===== config.mk =====
export PLATFORM = asap7
export DESIGN_NAME = mem_port_arbiter
export DESIGN_NICKNAME = d
export VERILOG_FILES = /design/src/rtl/mem_arb_pkg.sv /design/src/rtl/mem_arb_pick.sv /design/src/rtl/mem_port_arbiter.sv
export SDC_FILE = /design/constraint.sdc
export NUM_CORES = 1
export LEC_CHECK = 0
export BUFFER_PORTS_ARGS = -buffer_cell BUFx2_ASAP7_75t_R
export CORE_UTILIZATION = 27
export CORNER = BC
export DETAILED_ROUTE_END_ITERATION = 8
export GPL_TIMING_DRIVEN = 1
export PLACE_DENSITY = 0.84
export SLEW_MARGIN = 20
export SYNTH_ARGS = -nofsm -noshare
export SYNTH_HDL_FRONTEND = slang
export SYNTH_SLANG_ARGS = --single-unit
export TNS_END_PERCENT = 5

===== constraint.sdc =====
# times in ps, capacitances in fF
create_clock -name clk -period 160 [get_ports clk]
set_clock_uncertainty 10 [all_clocks]
set_input_delay 16 -clock clk [delete_from_list [all_inputs] [get_ports clk]]
set_output_delay 16 -clock clk [all_outputs]
set_load 10 [all_outputs]

===== src/rtl/mem_arb_pkg.sv =====
// mem_arb_pkg: shared types for the memory port arbiter.
//   state_t : arbiter FSM states (IDLE, BUSY_I, BUSY_D)
//   gnt_t   : which requester owns the downstream command port
//   CMD_RD / CMD_WR : encoding of the dmem/mem cmd bit
package mem_arb_pkg;

    typedef enum logic [1:0] {
        IDLE   = 2'd0,
        BUSY_I = 2'd1,
        BUSY_D = 2'd2
    } state_t;

    typedef enum logic {
        GNT_I = 1'b0,
        GNT_D = 1'b1
    } gnt_t;

    localparam logic CMD_RD = 1'b0;
    localparam logic CMD_WR = 1'b1;

endpackage


===== src/rtl/mem_arb_pick.sv =====
// mem_arb_pick: combinational grant picker for the memory port arbiter.
// Optional feature macro: ARB_ROUND_ROBIN_EN
//   defined   -> on contention the port that was not granted last wins
//   undefined -> fixed priority, dmem over imem (last_gnt ignored)
// Ports:
//   eligible_i  in  imem has an eligible command
//   eligible_d  in  dmem has an eligible command
//   lock        in  a stalled grant is being held
//   locked_gnt  in  the held grant
//   last_gnt    in  most recently accepted grant
//   gnt         out selected requester
module mem_arb_pick
    import mem_arb_pkg::*;
(
    input  logic eligible_i,
    input  logic eligible_d,
    input  logic lock,
    input  gnt_t locked_gnt,
    input  gnt_t last_gnt,
    output gnt_t gnt
);

`ifdef ARB_ROUND_ROBIN_EN
    always_comb begin
        gnt = GNT_I;
        if (lock) begin
            gnt = locked_gnt;
        end else if (eligible_i && eligible_d) begin
            // Alternate: whoever was not served last goes first.
            gnt = (last_gnt == GNT_D) ? GNT_I : GNT_D;
        end else if (eligible_d) begin
            gnt = GNT_D;
        end else begin
            gnt = GNT_I;
        end
    end
`else
    logic w_unused_last_gnt;
    assign w_unused_last_gnt = (last_gnt == GNT_D);

    always_comb begin
        gnt = GNT_I;
        if (lock) begin
            gnt = locked_gnt;
        end else if (eligible_d) begin
            gnt = GNT_D;
        end else begin
            gnt = GNT_I;
        end
    end
`endif

endmodule


===== src/rtl/mem_port_arbiter.sv =====
// mem_port_arbiter: shares one single-port memory controller between the
// core's imem (read-only) and dmem (read/write) ports. The command mux is
// combinational (no added latency); registered state is limited to the
// grant lock, the read owner (FSM) and the last-grant record.
// Optional feature macro: ARB_ROUND_ROBIN_EN (tested only in mem_arb_pick).
// Ports:
//   clk, rst                   clock, synchronous active-high reset
//   imem_*                     read-only requester (cmd + read return)
//   dmem_*                     read/write requester (cmd + read return + write data)
//   mem_*                      master port to the memory controller
module mem_port_arbiter
    import mem_arb_pkg::*;
#(
    parameter int p_ADDR_BITS = 32,
    parameter int p_DATA_BITS = 32,
    parameter int p_STRB_BITS = p_DATA_BITS / 8
) (
    input  logic                   clk,
    input  logic                   rst,
    // imem requester
    input  logic [p_ADDR_BITS-1:0] imem_addr,
    input  logic [1:0]             imem_size,
    input  logic                   imem_valid,
    output logic                   imem_ready,
    input  logic                   imem_r_ready,
    output logic                   imem_r_valid,
    output logic [p_DATA_BITS-1:0] imem_r_data,
    output logic                   imem_r_resp,
    // dmem requester
    input  logic [p_ADDR_BITS-1:0] dmem_addr,
    input  logic                   dmem_cmd,
    input  logic [1:0]             dmem_size,
    input  logic                   dmem_valid,
    output logic                   dmem_ready,
    input  logic                   dmem_r_ready,
    output logic                   dmem_r_valid,
    output logic [p_DATA_BITS-1:0] dmem_r_data,
    output logic                   dmem_r_resp,
    input  logic                   dmem_w_valid,
    output logic                   dmem_w_ready,
    input  logic [p_STRB_BITS-1:0] dmem_w_strb,
    input  logic [p_DATA_BITS-1:0] dmem_w_data,
    output logic                   dmem_w_resp,
    // memory controller master port
    output logic [p_ADDR_BITS-1:0] mem_addr,
    output logic                   mem_cmd,
    output logic [1:0]             mem_size,
    output logic                   mem_valid,
    input  logic                   mem_ready,
    output logic                   mem_r_ready,
    input  logic                   mem_r_valid,
    input  logic [p_DATA_BITS-1:0] mem_r_data,
    input  logic                   mem_r_resp,
    output logic                   mem_w_valid,
    input  logic                   mem_w_ready,
    output logic [p_STRB_BITS-1:0] mem_w_strb,
    output logic [p_DATA_BITS-1:0] mem_w_data,
    input  logic                   mem_w_resp
);

    state_t r_state;
    logic   r_lock;
    gnt_t   r_lock_gnt;
    gnt_t   r_last_gnt;

    gnt_t   w_gnt;
    logic   w_run;
    logic   w_idle;
    logic   w_elig_i;
    logic   w_elig_d;
    logic   w_win_elig;
    logic   w_accept;
    logic   w_gnt_d;

    // Write data is accepted together with the command, so the controller's
    // separate write-ready carries no extra information here.
    logic   w_unused_mem_w_ready;
    assign w_unused_mem_w_ready = mem_w_ready;

    assign w_run    = !rst;
    assign w_idle   = (r_state == IDLE);
    assign w_elig_i = imem_valid;
    // A dmem write only competes once its data is presented with it.
    assign w_elig_d = dmem_valid && ((dmem_cmd == CMD_RD) || dmem_w_valid);

    mem_arb_pick u_pick (
        .eligible_i (w_elig_i),
        .eligible_d (w_elig_d),
        .lock       (r_lock),
        .locked_gnt (r_lock_gnt),
        .last_gnt   (r_last_gnt),
        .gnt        (w_gnt)
    );

    assign w_gnt_d    = (w_gnt == GNT_D);
    assign w_win_elig = w_gnt_d ? w_elig_d : w_elig_i;

    // Command mux.
    assign mem_valid  = w_run && w_idle && w_win_elig;
    assign w_accept   = mem_valid && mem_ready;
    assign mem_addr   = w_gnt_d ? dmem_addr : imem_addr;
    assign mem_size   = w_gnt_d ? dmem_size : imem_size;
    assign mem_cmd    = w_gnt_d ? dmem_cmd  : CMD_RD;
    assign mem_w_valid = mem_valid && w_gnt_d && (dmem_cmd == CMD_WR);
    assign mem_w_strb = dmem_w_strb;
    assign mem_w_data = dmem_w_data;

    assign imem_ready   = w_accept && !w_gnt_d;
    assign dmem_ready   = w_accept && w_gnt_d;
    assign dmem_w_ready = dmem_ready && (dmem_cmd == CMD_WR);
    assign dmem_w_resp  = dmem_w_ready && mem_w_resp;

    // Read return routing: only the owner of the outstanding read sees it.
    assign mem_r_ready  = w_run && (((r_state == BUSY_I) && imem_r_ready) ||
                                    ((r_state == BUSY_D) && dmem_r_ready));
    assign imem_r_valid = w_run && (r_state == BUSY_I) && mem_r_valid;
    assign dmem_r_valid = w_run && (r_state == BUSY_D) && mem_r_valid;
    assign imem_r_data  = mem_r_data;
    assign dmem_r_data  = mem_r_data;
    assign imem_r_resp  = mem_r_resp;
    assign dmem_r_resp  = mem_r_resp;

    always_ff @(posedge clk) begin
        if (rst) begin
            r_state    <= IDLE;
            r_lock     <= 1'b0;
            r_lock_gnt <= GNT_I;
            r_last_gnt <= GNT_D;
        end else begin
            case (r_state)
                IDLE: begin
                    // Hold a stalled grant so the other port cannot steal
                    // the command slot mid-handshake.
                    r_lock     <= mem_valid && !mem_ready;
                    r_lock_gnt <= w_gnt;
                    if (w_accept) begin
                        r_last_gnt <= w_gnt;
                        if (mem_cmd == CMD_RD) begin
                            r_state <= w_gnt_d ? BUSY_D : BUSY_I;
                        end
                    end
                end
                BUSY_I: begin
                    if (mem_r_valid && imem_r_ready) begin
                        r_state <= IDLE;
                    end
                end
                BUSY_D: begin
                    if (mem_r_valid && dmem_r_ready) begin
                        r_state <= IDLE;
                    end
                end
                default: begin
                    r_state <= IDLE;
                end
            endcase
        end
    end

endmodule


===== asap7_excerpts/config.mk =====
# Some lines of asap7/config.mk
# The design's config.mk overrides what is set with ?=.
export DONT_USE_CELLS          = *x1p*_ASAP7* *xp*_ASAP7*
export DONT_USE_CELLS          += SDF* ICG*
export IO_PLACER_H             ?= M4
export IO_PLACER_V             ?= M5
export PLACE_DENSITY ?= 0.60
export MIN_ROUTING_LAYER       ?= M2
export MIN_CLK_ROUTING_LAYER   ?= M4
export MAX_ROUTING_LAYER       ?= M7

===== asap7_excerpts/tech.lef =====
# Some lines of asap7/lef/asap7_tech_1x_201209.lef
LAYER M1
  TYPE ROUTING ;
  DIRECTION VERTICAL ;
  PITCH 0.036 ;
  WIDTH 0.018 ;
END M1
LAYER M2
  TYPE ROUTING ;
  DIRECTION HORIZONTAL ;
  WIDTH 0.018 ;
  PITCH 0.045 0.036 ;
END M2
LAYER M3
  TYPE ROUTING ;
  DIRECTION VERTICAL ;
  PITCH 0.036 ;
  WIDTH 0.018 ;
END M3
LAYER M4
  TYPE ROUTING ;
  DIRECTION HORIZONTAL ;
  PITCH 0.048 ;
  WIDTH 0.024 ;
END M4
LAYER M5
  TYPE ROUTING ;
  DIRECTION VERTICAL ;
  PITCH 0.048 ;
  WIDTH 0.024 ;
END M5
LAYER M6
  TYPE ROUTING ;
  DIRECTION HORIZONTAL ;
  PITCH 0.064 ;
  WIDTH 0.032 ;
END M6
LAYER M7
  TYPE ROUTING ;
  DIRECTION VERTICAL ;
  PITCH 0.064 ;
  WIDTH 0.032 ;
  TYPE ROUTING ;
  DIRECTION VERTICAL ;
END M7
# Some lines of asap7/lef/asap7sc7p5t_28_R_1x_220121a.lef
SITE asap7sc7p5t
  CLASS CORE ;
  SIZE 0.054 BY 0.270 ;
END asap7sc7p5t

===== asap7_excerpts/setRC.tcl =====
# Some lines of asap7/setRC.tcl
# kohm/um and fF/um, for estimates until the routed wires are extracted.
set_layer_rc -layer M2 -resistance 4.62311E-02 -capacitance 1.84542E-01
set_layer_rc -layer M3 -resistance 3.63251E-02 -capacitance 1.53955E-01
set_layer_rc -layer M4 -resistance 2.03083E-02 -capacitance 1.89434E-01
set_layer_rc -layer M5 -resistance 1.93005E-02 -capacitance 1.71593E-01
set_layer_rc -layer M6 -resistance 1.18619E-02 -capacitance 1.76146E-01
set_layer_rc -layer M7 -resistance 1.25311E-02 -capacitance 1.47030E-01
set_wire_rc -signal -resistance 3.23151E-02 -capacitance 1.73323E-01
set_wire_rc -clock -resistance 5.13971E-02 -capacitance 1.44549E-01

===== asap7_excerpts/cells.lib =====
/* An excerpt, not the whole library; the values are those that the flow read. It holds, for a
   selection of cell families, the type with the most total area after synthesis of run 1. It also
   covers part of the worst setup path after layout of run 1. Some of that path's arcs have their
   delay table, with only the index points near the path's slews and loads. Of an arc's conditions,
   only those that set its delay on the path are kept. Further tables are examples, with their first
   few index points only. Units and nominal conditions, the same in each file, are given once. Other
   cells, attributes and tables are omitted. */
/* asap7/lib/NLDM/asap7sc7p5t_AO_RVT_FF_nldm_211120.lib.gz */
library (asap7sc7p5t_AO_RVT_FF_nldm_211120) {
  delay_model : table_lookup;
  capacitive_load_unit (1,ff);
  leakage_power_unit : "1pW";
  time_unit : "1ps";
  voltage_unit : "1V";
  nom_temperature : 0;
  nom_voltage : 0.77;
  operating_conditions (PVT_0P77V_0C) {
    process : 1;
    temperature : 0;
    voltage : 0.77;
  }
  lu_table_template (delay_template_7x7_x1) {
    variable_1 : input_net_transition;
    variable_2 : total_output_net_capacitance;
  }
  cell (AO21x2_ASAP7_75t_R) {
    area : 0.10206;
    leakage_power () {
      value : 117.924;
    }
    pin (Y) {
      direction : output;
      function : "(A1 * A2) + (B)";
      timing () {
        related_pin : "A1";
        timing_sense : positive_unate;
        timing_type : combinational;
        cell_rise (delay_template_7x7_x1) {
          index_1 ("10, 20");
          index_2 ("1.44, 2.88");
          values ( \
            "15.9073, 18.4379", \
            "17.6515, 20.1772" \
          );
        }
      }
    }
    pin (A1) {
      direction : input;
      capacitance : 0.619635;
    }
    pin (A2) {
      direction : input;
      capacitance : 0.635558;
    }
    pin (B) {
      direction : input;
      capacitance : 0.635811;
    }
  }
}
/* asap7/lib/NLDM/asap7sc7p5t_INVBUF_RVT_FF_nldm_220122.lib.gz */
library (asap7sc7p5t_INVBUF_RVT_FF_nldm_211120) {
  power_lut_template (power_template_7x7_x1) {
    variable_1 : input_transition_time;
    variable_2 : total_output_net_capacitance;
  }
  cell (BUFx2_ASAP7_75t_R) {
    area : 0.0729;
    leakage_power () {
      value : 86.9786;
    }
    pin (Y) {
      direction : output;
      function : "A";
      internal_power () {
        related_pin : "A";
        rise_power (power_template_7x7_x1) {
          index_1 ("5, 10");
          index_2 ("1.44, 2.88");
          values ( \
            "0.225307, 0.235589", \
            "0.218563, 0.227516" \
          );
        }
      }
    }
    pin (A) {
      direction : input;
      capacitance : 0.577042;
    }
  }
}
/* asap7/lib/NLDM/asap7sc7p5t_OA_RVT_FF_nldm_211120.lib.gz */
library (asap7sc7p5t_OA_RVT_FF_nldm_211120) {
  lu_table_template (delay_template_7x7_x1) {
    variable_1 : input_net_transition;
    variable_2 : total_output_net_capacitance;
  }
  power_lut_template (power_template_7x7_x1) {
    variable_1 : input_transition_time;
    variable_2 : total_output_net_capacitance;
  }
  cell (OA211x2_ASAP7_75t_R) {
    area : 0.11664;
    pin (Y) {
      direction : output;
      function : "(A1 * B * C) + (A2 * B * C)";
      timing () {
        related_pin : "B";
        timing_sense : positive_unate;
        timing_type : combinational;
        when : "(A1 * A2 * C)";
        cell_fall (delay_template_7x7_x1) {
          index_1 ("10, 20, 40, 80");
          index_2 ("2.88, 5.76, 11.52, 23.04");
          values ( \
            "30.0301, 34.6137, 42.2793, 56.2518", \
            "33.1619, 37.7473, 45.4664, 59.4371", \
            "40.0897, 44.6696, 52.339, 66.1468", \
            "51.7503, 56.5542, 64.3494, 78.3568" \
          );
        }
      }
    }
    pin (A1) {
      direction : input;
      capacitance : 0.541166;
    }
    pin (A2) {
      direction : input;
      capacitance : 0.570419;
    }
    pin (B) {
      direction : input;
      capacitance : 0.437017;
    }
    pin (C) {
      direction : input;
      capacitance : 0.447261;
    }
  }
  cell (OA21x2_ASAP7_75t_R) {
    area : 0.10206;
    leakage_power () {
      value : 118.393;
    }
    pin (Y) {
      direction : output;
      function : "(A1 * B) + (A2 * B)";
      internal_power () {
        related_pin : "B";
        when : "(!A1 * A2)";
        rise_power (power_template_7x7_x1) {
          index_1 ("5, 10, 20");
          index_2 ("1.44, 2.88");
          values ( \
            "0.2211, 0.231332", \
            "0.215092, 0.224645", \
            "0.210249, 0.217085" \
          );
        }
      }
    }
    pin (A1) {
      direction : input;
      capacitance : 0.618357;
    }
    pin (A2) {
      direction : input;
      capacitance : 0.64849;
    }
    pin (B) {
      direction : input;
      capacitance : 0.636321;
    }
  }
}
/* asap7/lib/NLDM/asap7sc7p5t_SIMPLE_RVT_FF_nldm_211120.lib.gz */
library (asap7sc7p5t_SIMPLE_RVT_FF_nldm_250407) {
  lu_table_template (delay_template_7x7) {
    variable_1 : input_net_transition;
    variable_2 : total_output_net_capacitance;
  }
  cell (NOR2x2_ASAP7_75t_R) {
    area : 0.1458;
    pin (Y) {
      direction : output;
      function : "(!A * !B)";
      timing () {
        related_pin : "B";
        timing_sense : negative_unate;
        timing_type : combinational;
        cell_rise (delay_template_7x7) {
          index_1 ("10, 20, 40");
          index_2 ("1.44, 2.88, 5.76");
          values ( \
            "7.48035, 9.57951, 13.4041", \
            "9.25752, 12.0381, 16.54", \
            "11.6423, 15.2468, 21.14" \
          );
        }
      }
    }
    pin (A) {
      direction : input;
      capacitance : 2.10831;
    }
    pin (B) {
      direction : input;
      capacitance : 2.22658;
    }
  }
}
/* asap7/lib/NLDM/asap7sc7p5t_SEQ_RVT_FF_nldm_220123.lib */
library (asap7sc7p5t_SEQ_RVT_FF_nldm_220123) {
  lu_table_template (delay_template_7x7) {
    variable_1 : input_net_transition;
    variable_2 : total_output_net_capacitance;
  }
  cell (DFFHQNx2_ASAP7_75t_R) {
    area : 0.30618;
    pin (QN) {
      direction : output;
      function : "IQN";
      timing () {
        related_pin : "CLK";
        timing_sense : non_unate;
        timing_type : rising_edge;
        cell_fall (delay_template_7x7) {
          index_1 ("5, 10");
          index_2 ("1.44, 2.88, 5.76");
          values ( \
            "39.9083, 43.9944, 50.5164", \
            "41.4538, 45.5373, 52.0612" \
          );
        }
      }
    }
    pin (CLK) {
      direction : input;
      capacitance : 0.521959;
    }
    pin (D) {
      direction : input;
      capacitance : 0.621553;
    }
    ff (IQN,IQNN) {
      clocked_on : "CLK";
      next_state : "!D";
    }
  }
}

; The excerpt's cells in the synthesized netlist of run 1
[synth_cell_usage]
columns = cell_type, n, total_area_um2
row1 = BUFx2, 106, 7.727
row2 = OA21x2, 35, 3.572
row3 = AO21x2, 30, 3.062
row4 = NOR2x2, 2, 0.292
row5 = OA211x2, 2, 0.233
row6 = types not in the excerpt (18), 54, 6.196
row7 = total, 229, 21.083

; Cell delays on the worst setup path of the routed design of run 1
; With extracted wires. A load is pins plus wire; the timer also models wire resistance, so a delay can differ from the table's value at that load.
[layout_path_start]
path_kind = flip-flop to output port
launch_clk_at_ps = 26.7
[layout_arcs]
columns = cell_type, pins, edge_in_out, wire_delay_in_ps, in_slew_ps, fanout, output_load_fF, arc_delay_ps, t_out_ps
row1 = DFFHQNx2, CLK->QN, rise->fall, 0.0, 9.1, 4, 2.89, 45.2, 71.9
row2 = OA211x2, B->Y, fall->fall, 0.2, 20.9, 5, 8.48, 41.2, 113.2
row3 = NOR2x2, B->Y, fall->rise, 1.1, 30.2, 3, 4.44, 16.4, 130.8
row4 = BUFx6f, A->Y, rise->rise, 0.1, 22.1, 14, 10.91, 18.9, 149.8
row5 = AO21x2, A1->Y, rise->rise, 3.3, 18.5, 1, 1.65, 17.7, 170.7
row6 = BUFx6f, A->Y, rise->rise, 0.2, 9.3, 1, 10.16, 15.7, 186.7
[layout_capture]
t_arrival_ps = 188.1
required_ps = 134.0
setup_slack_ps = -54.1

==> results.md, run 1 <==
- Clk slew on worst S/H paths: 9 ps
- Mean Syn Cell Area: 0.0921 um2
- # DRC: 0
- WL/cell: 2.16 um
- CTS sink cnt: 4
- Skew-Pair Late Insertion Delay: 27 ps
- Root Driver: BUFx2
- Fin util: 0.395
- Max Cap Violations: 0
- Grt total ovfl: 0
- Setup violations, final: 46
- Final WS setup: -54.1 ps
- Post-Syn Nets: 378
- Slew margin rel.: 0.829
- Slowest cell on the critical path: DFFHQNx2
- Routed Antenna Nets: 0
- Worst-path cell chain: OA211x2 > NOR2x2 > BUFx6f > AO21x2 > BUFx6f
- Ys Warns: 1
- CP max FO: 14
- Unrepaired setup endpoints after global routing: true
- Element type at the critical path start: register
- Core area: 76.0 um2
- CP Data Arrival Time: 188 ps
- Initial core utilization: 0.277
- Final Hold Viols: 0
- Post-DP HPWL: 536 um
- Peak supply drop: 3280 uV
- Rows: 32
- Most common cell on crit path: BUFx6f
- Worst-margin pin slew: 54.6 ps
- CTS buffer count: 3
- Leak pwr: 0.0213 uW
- Slowest stage delay, CP: 45 ps
- CTS tree: done
- Vias per Instance: 6.44
- IO Port Bufs: 122
- Area growth syn-to-layout: 42.3%
- Die Area: 117 um2
- CP endpoint kind: output port
- Setup WS pre-CTS: -36.7 ps
- Hold WC Path Type: in2reg
- Distinct cells, synth: 23
- WP buf/inv: 2
- Layout cell share with drive strength beyond 1: 0.877
- WP data required: 134 ps
- Register area share after synthesis: 0.0553
- Via Count: 2,144
- Violated checks: negative setup slack
- Final Max Slew Viols: 0
- N_diodes: 0
- Outcome: finished with violations
- Layout Nets: 419
- Power per standard cell area: 20,100 nW/um2
- Num ports: 295
- GRT Util Overall: 0.0717
- Kind of cell adding the most delay to the critical path: compound AO/OA/AOI/OAI gates
- Initial drt markers: 24
- Kind of critical path: reg2out
- Synth Register Bits: 4
- Netlist Area Pre-Place: 21.1 um2
- Largest net degree at the start of global routing: 15
- Chip Width: 10.8 um
- Final Cycle Share: 1.34
- Syn Inst Count: 229
- Setup TNS Final: -2105 ps
- First-pass GRT wire length: 1.10 mm
- H-tree depth: 1
- Die H: 10.8 um
- Routability Congestion: 0.553
- CTS max path bufs: 2
- Detailed Routing Iterations Pass 1: 2
- Final WL: 718 um
- Minimum clock period: 214 ps
- Vias in the first global route: 2,109
- Fmax: 4670 MHz
[kinds of logic after synthesis]
group,synth area share
buffers and inverters,0.434
DFF,0.0553
and+or+nand+nor,0.0913
AOI/OAI and AO/OA,0.420
[path summary, 6_finish.rpt]
kind                     start     endpoint  slack, ps  depth (start not counted)
setup / recovery        r_lock  mem_addr[9]        -54                          5
hold / removal    dmem_r_ready   r_state[1]          5                          3
setup reg to reg        r_lock   r_state[0]         -3                          4
hold reg to reg     r_state[1]       r_lock         58                          3
[report_power, final]
part	switching (uW)	total (uW)	internal, uW
clock network	18.8	51.4	32.7
logic	262	503	241
registers	4.64	49.3	44.7
total	286	604	318
[registers in the layout, summed over array words and instances (netlist names)]
name        count
r_lock          1
r_lock_gnt      1
r_state         2
[repair_timing]
item / CTS / global route
gates resized for setup: 150 / 1
hold buffers: 1 / 0
gates cloned: 9 / 0
endpoints found under the setup margin: 47 / 47
setup buffers: 1 / 0
pin swaps: 13 / 3
hold endpoints to repair: 1 / 0
[metal layers]
layer | up-vias | track usage | routed length (um)
M7 | - | 0 | 0
M6 | 2 | 0.0253 | 22
M5 | 57 | 0.0483 | 86
M4 | 176 | 0.0298 | 84
M3 | 163 | 0.119 | 270
M2 | 987 | 0.144 | 254
M1 | 759 | - | -
[cells in the final DEF (no fill, tap or decap), types with 3 or more instances in the layout]
master and n:
BUFx2 83, BUFx6f 52, OA21x2 35, AO21x2 30
BUFx3 12, INVx1 7, AO21x1 7, OA211x2 4
AND2x2 4, AND3x1 3, NAND2x1 3, BUFx4f 3
DFFHQNx2 3
[area by class of cell]
cell class	instances	area [um2]
flip-flops and latches	4	1.21
repair buffers	146	14.7
fillers	333	46.0
multi-input cells	106	11.4
clock buffers	4	0.292
inverters	9	0.452
well taps	64	1.87
[worst min-delay path: cells and delay by family]
| kind | cells | cell delay (ps) |
|---|---|---|
| buffers and inverters | 1 | 12 |
| AOI/OAI and AO/OA | 2 | 23 |
[stage by stage]
stage | cell area, um2 | cells | hold WS (ps) | power [uW]
after floorplan | 21.4 | 229 | 2.02 | 580
after CTS | 30.0 | 333 | 4.25 | 604
after global placement | 25.1 | 318 | 22.2 | 451
after detailed placement | 25.1 | 318 | 22.2 | 453
after global routing | 30.0 | 333 | 5.65 | 619
final | 30.0 | 333 | 5.11 | 604
[synthesized netlist by cell type]
library cell | number | area, um2
AOI22x1 | 1 | 0.146
AO21x2 | 30 | 3.06
AND5x1 | 1 | 0.117
OR3x1 | 1 | 0.0875
AO221x1 | 1 | 0.146
BUFx2 | 106 | 7.73
AOI21x1 | 2 | 0.233
AOI211x1 | 1 | 0.175
NOR2x2 | 2 | 0.292
AO211x2 | 1 | 0.233
DFFHQNx1 | 4 | 1.17
OA211x2 | 2 | 0.233
INVx1 | 9 | 0.394
BUFx6f | 7 | 1.02
AND4x1 | 2 | 0.204
AO21x1 | 7 | 0.612
OA21x2 | 35 | 3.57
NAND2x1 | 3 | 0.262
AO32x1 | 2 | 0.233
AOI221x1 | 1 | 0.204
AND3x1 | 4 | 0.350
OR2x2 | 2 | 0.175
AND2x2 | 5 | 0.437
(Power assumes the default switching activity.)
==> run 2: changes to the inputs <==
CTS_BUF_LIST = BUFx4_ASAP7_75t_R BUFx8_ASAP7_75t_R BUFx16f_ASAP7_75t_R   (was unset)
==> results.md, run 2 (synthesis results as in run 1) <==
- WP data required: 134 ps (about the same)
- M3 Wirelength: 268 um (was 270 um)
- Final Hold Viols: 0 (unchanged)
- N_diodes: 0 (unchanged)
- Core area: 76.0 um2 (unchanged)
- DR WL M4: 84 um (unchanged)
- First-pass GRT wire length: 1.10 mm (about the same)
- Layout Nets: 421 (was 419)
- IO Port Bufs: 122 (unchanged)
- CTS max path bufs: 2 (unchanged)
- Via Count: 2,135 (was 2,144)
- Max reg flops: 2 (unchanged)
- Vias per Instance: 6.37 (was 6.44)
- GRT Util Overall: 0.0719 (was 0.0717)
- CTS tree: done (unchanged)
- Violated checks: negative setup slack (unchanged)
- Slew margin rel.: 0.826 (was 0.829)
- Hold WC Path Type: in2reg (unchanged)
- Reg2Reg Depth: 4 (unchanged)
- H-tree depth: 1 (unchanged)
- Layout cell share with drive strength beyond 1: 0.878 (was 0.877)
- Final WS setup: -60.8 ps (was -54.1 ps)
- Fmax: 4530 MHz (was 4670 MHz)
- Root Driver: BUFx4 (was BUFx2)
- Fin util: 0.398 (was 0.395)
- Rows: 32 (unchanged)
- CP max FO: 14 (unchanged)
- Reg2Reg Setup Slack: -2 ps (was -3 ps)
- Routed Antenna Nets: 0 (unchanged)
- Dpl cell area: 25.1 um2 (unchanged)
- Die Area: 117 um2 (unchanged)
- Most used cells in the layout excluding fill and tap cells: BUFx2, BUFx6f, OA21x2 (unchanged)
- M2 wire length: 254 um (unchanged)
- Post-DP HPWL: 536 um (unchanged)
- Initial drt markers: 40 (was 24)
- Launch point of the worst path: r_lock (unchanged)
- Num ports: 295 (unchanged)
- Largest net degree at the start of global routing: 15 (unchanged)
- Critical register-to-register path startpoint: r_lock (unchanged)
- CTS sink cnt: 4 (unchanged)
- Final Cycle Share: 1.38 (was 1.34)
- Grt total ovfl: 0 (unchanged)
- Filler instances: 336 (was 333)
- Reg-to-reg endpoint: r_state[0] (unchanged)
- Setup violations, final: 45 (was 46)
- Outcome: finished with violations (unchanged)
- Chip Width: 10.8 um (unchanged)
- Worst-margin pin slew: 55.6 ps (was 54.6 ps)
- Skew-Pair Late Insertion Delay: 34 ps (was 27 ps)
- Power per standard cell area: 20,900 nW/um2 (was 20,100 nW/um2)
- Element type at the critical path start: register (unchanged)
- CTS buffer count: 3 (unchanged)
- Largest Register: r_state (unchanged)
- Worst hold slack: 1.97 ps (was 5.11 ps)
- Detailed Routing Iterations Pass 1: 2 (unchanged)
- Unrepaired setup endpoints after global routing: true (unchanged)
- Kind of critical path: reg2out (unchanged)
- # DRC: 0 (unchanged)
- Min-Delay Startpoint: mem_r_valid (was dmem_r_ready)
- Largest regs: r_state: 2 flops, r_lock: 1 flops, r_lock_gnt: 1 flops (unchanged)
- Final Instance Area: 30.3 um2 (was 30.0 um2)
- Routability Congestion: 0.553 (unchanged)
- Clk slew on worst S/H paths: 8 ps (was 9 ps)
- Setup TNS Final: -2403 ps (was -2105 ps)
- Final Max Slew Viols: 0 (unchanged)
- Vias in the first global route: 2,125 (was 2,109)
- Commonest non-fill, non-tap cell in the layout: BUFx2 (unchanged)
- WL/cell: 2.14 um (was 2.16 um)
- Area growth syn-to-layout: 43.6% (was 42.3%)
- CP Data Arrival Time: 195 ps (was 188 ps)
- CP endpoint kind: output port (unchanged)
- Worst setup path endpoint: mem_addr[9] (unchanged)
- Final WL: 716 um (was 718 um)
- Leak pwr: 0.0215 uW (was 0.0213 uW)
- Initial core utilization: 0.277 (unchanged)
- Max Cap Violations: 0 (unchanged)
- Die H: 10.8 um (unchanged)
- Minimum clock period: 221 ps (was 214 ps)
- Peak supply drop: 3320 uV (was 3280 uV)
[run 2: changes by cell type in the layout (fill, tap and decap cells not counted)]
cell,previous run,this run
BUFx2,83,81
BUFx4,0,4
[run 2: area by class of cell]
type	instances	area, um2	area share
well taps	64	1.87	0.0617
multi-input cells	106	11.4	0.378
flip-flops and latches	4	1.21	0.0400
inverters	9	0.452	0.0149
repair buffers	148	14.9	0.492
clock buffers	4	0.408	0.0135
[run 2: worst min path at each step]
stage | endpoint | cells after the start
finish | r_state[1] | 3
global route | r_state[0] | 3
CTS | r_state[1] | 3
detailed placement | mem_w_data[12] | 0
global placement | mem_w_data[12] | 0
floorplan | r_lock | 1
[run 2: repair_timing]
item	CTS	global route
cloned	9	0
setup buffers	1	0
pin swaps	13	3
endpoints found under the setup margin	47	47
hold endpoints to repair	3	0
resized for setup	150	1
hold buffers	3	0
[run 2: power breakdown]
group / total, uW / internal [uW] / switching, uW
sequential: 49.3 / 44.7 / 4.65
combinational: 504 / 242 / 262
clock: 77.6 / 59.0 / 18.6
[run 2: metrics by stage]
step | setup WS (ps) | power [uW] | std cells
after CTS | -63.8 | 632 | 335
after detailed placement | -36.7 | 453 | 318
final | -60.8 | 631 | 335
after global routing | -66.1 | 647 | 335
after floorplan | -26.5 | 580 | 229
after global placement | -34.3 | 451 | 318
[run 2: critical path, cell delays in order (launching register included)]
cell and delay [ps]:
DFFHQNx2 45, OA211x2 41, NOR2x2 16, BUFx6f 19
AO21x2 18, BUFx6f 16
[run 2: per-layer routing]
metal  vias up  share of wire  track usage
M1         763              -            -
M2         972           0.35        0.146
M3         165           0.37        0.119
M4         176           0.12       0.0294
M5          57           0.12       0.0483
M6           2          0.031       0.0253
M7           -              0            0
==> run 3: changes to the inputs <==
==> constraint.sdc (replaced) <==
# times in ps, capacitances in fF
create_clock -name clk -period 160 [get_ports clk]
set_clock_uncertainty 10 [all_clocks]
set_input_delay 8 -clock clk [delete_from_list [all_inputs] [get_ports clk]]
set_output_delay 8 -clock clk [all_outputs]
set_load 10 [all_outputs]
==> results.md, run 3 (synthesis results as in run 1) <==
- GRT Util Overall: 0.0662 (was 0.0719)
- Layout Nets: 418 (was 421)
- Largest regs: r_state: 2 flops, r_lock: 1 flops, r_lock_gnt: 1 flops (unchanged)
- First-pass GRT wire length: 1.02 mm (was 1.10 mm)
- Vias in the first global route: 2,035 (was 2,125)
- CP endpoint kind: output port (unchanged)
- Routability Congestion: 0.524 (was 0.553)
- CTS buffer count: 3 (unchanged)
- Commonest non-fill, non-tap cell in the layout: BUFx2 (unchanged)
- Hold WC Path Type: in2out (was in2reg)
- Kind of cell adding the most delay to the critical path: compound AO/OA/AOI/OAI gates (unchanged)
- Peak supply drop: 3470 uV (was 3320 uV)
- Largest Register: r_state (unchanged)
- Outcome: finished with violations (unchanged)
- Die Area: 117 um2 (unchanged)
- Psw: 281 uW (was 286 uW)
- CTS tree: done (unchanged)
- IO Port Bufs: 122 (unchanged)
- Max reg flops: 2 (unchanged)
- Setup violations, final: 45 (unchanged)
- Slowest stage delay, CP: 41 ps (was 45 ps)
- CTS sink cnt: 4 (unchanged)
- Element type at the critical path start: register (unchanged)
- Num ports: 295 (unchanged)
- Final WL: 681 um (was 716 um)
- Slowest cell on the critical path: OA211x2 (was DFFHQNx2)
- Initial core utilization: 0.277 (unchanged)
- H-tree depth: 1 (unchanged)
- Chip Width: 10.8 um (unchanged)
- Comb power frac: 0.798 (was 0.799)
- Fin util: 0.391 (was 0.398)
- Clock power frac: 0.123 (about the same)
- CP Data Arrival Time: 192 ps (was 195 ps)
- WL/cell: 2.05 um (was 2.14 um)
- Clk slew on worst S/H paths: 9 ps (was 8 ps)
- Unrepaired setup endpoints after global routing: true (unchanged)
- Violated checks: negative setup slack (unchanged)
- Core area: 76.0 um2 (unchanged)
- Via Count: 2,082 (was 2,135)
- Most common cell on crit path: BUFx6f (unchanged)
- Final WS setup: -49.9 ps (was -60.8 ps)
- WP buf/inv: 2 (unchanged)
- Kind of critical path: reg2out (unchanged)
- # DRC: 0 (unchanged)
- PnR Total Power: 619 uW (was 631 uW)
- Minimum clock period: 210 ps (was 221 ps)
- Leak pwr: 0.0211 uW (was 0.0215 uW)
- Power per standard cell area: 20,800 nW/um2 (was 20,900 nW/um2)
- WP data required: 142 ps (was 134 ps)
- Most used cells in the layout excluding fill and tap cells: BUFx2, BUFx6f, OA21x2 (unchanged)
- Initial drt markers: 49 (was 40)
- Max Cap Violations: 0 (unchanged)
- Vias per Instance: 6.27 (was 6.37)
- Fmax: 4760 MHz (was 4530 MHz)
- Worst-margin pin slew: 52.1 ps (was 55.6 ps)
- Rows: 32 (unchanged)
- Worst-path cell chain: OA211x2 > BUFx6f > OA21x2 > AO21x1 > BUFx6f (was OA211x2 > NOR2x2 > BUFx6f > AO21x2 > BUFx6f)
- Post-DP HPWL: 546 um (was 536 um)
- CP max FO: 7 (was 14)
- Largest net degree at the start of global routing: 16 (was 15)
- Slew margin rel.: 0.837 (was 0.826)
- Root Driver: BUFx4 (unchanged)
- P_int: 339 uW (was 345 uW)
- Layout cell share with drive strength beyond 1: 0.881 (was 0.878)
- Routed Antenna Nets: 0 (unchanged)
- Die H: 10.8 um (unchanged)
- Final Max Slew Viols: 0 (unchanged)
- Skew-Pair Late Insertion Delay: 33 ps (was 34 ps)
- Grt total ovfl: 0 (unchanged)
- Final Cycle Share: 1.31 (was 1.38)
- Sw Ratio: 0.453 (about the same)
- N_diodes: 0 (unchanged)
- CTS max path bufs: 2 (unchanged)
- Sequential share of power: 0.079 (was 0.078)
- Area growth syn-to-layout: 41.1% (was 43.6%)
- Detailed Routing Iterations Pass 1: 4 (was 2)
- Final Hold Viols: 0 (unchanged)
-- run 3: area by class of cell --
cell class,count,area [um2]
fillers,353,46.3
clock buffers,4,0.408
repair buffers,148,14.7
inverters,9,0.452
well taps,64,1.87
multi-input cells,103,11.1
flip-flops and latches,4,1.21
-- run 3: path summary, 6_finish.rpt --
path | depth (start not counted) | slack [ps] | endpoint | from
setup reg to reg | 5 | -10 | r_lock_gnt | r_lock
hold reg to reg | 2 | 58 | r_lock_gnt | r_lock_gnt
setup / recovery | 5 | -50 | mem_addr[31] | r_lock
hold / removal | 0 | 6 | mem_w_data[24] | dmem_w_data[24]
-- run 3: timing repair --
action                                  CTS  global route
endpoints found under the hold margin     3             0
endpoints found under the setup margin   46            47
gates resized for setup                 126            15
hold buffers                              7             0
gates cloned                              1             1
setup buffers                             0             0
pin swaps                                11             4
-- run 3: layer usage --
metal	GRT usage	up-vias	wire length (um)
M7	0	-	0
M6	0.0258	2	23
M5	0.0427	60	82
M4	0.0368	173	86
M3	0.118	164	277
M2	0.116	933	211
M1	-	750	-
-- run 3: through the flow --
step	hold slack (ps)	instances	instance area, um2	TNS [ps]	setup slack (ps)
after floorplan	-5.98	229	21.4	-651	-18.5
after global placement	6.21	319	25.3	-666	-20.7
after detailed placement	6.21	319	25.3	-691	-21.1
after CTS	5.57	331	29.3	-2009	-53.3
after global routing	6.21	332	29.7	-2202	-55.3
final	6.20	332	29.7	-1955	-49.9
-- run 3: power by group through the flow --
stage / logic [uW] / clock network, uW / registers, uW
after CTS: 483 / 76.9 / 49.1
after floorplan: 528 / 0 / 52.5
final: 494 / 76.2 / 49.2
after global routing: 505 / 79.1 / 49.5
after detailed placement: 407 / 0 / 49.8
after global placement: 404 / 0 / 49.6
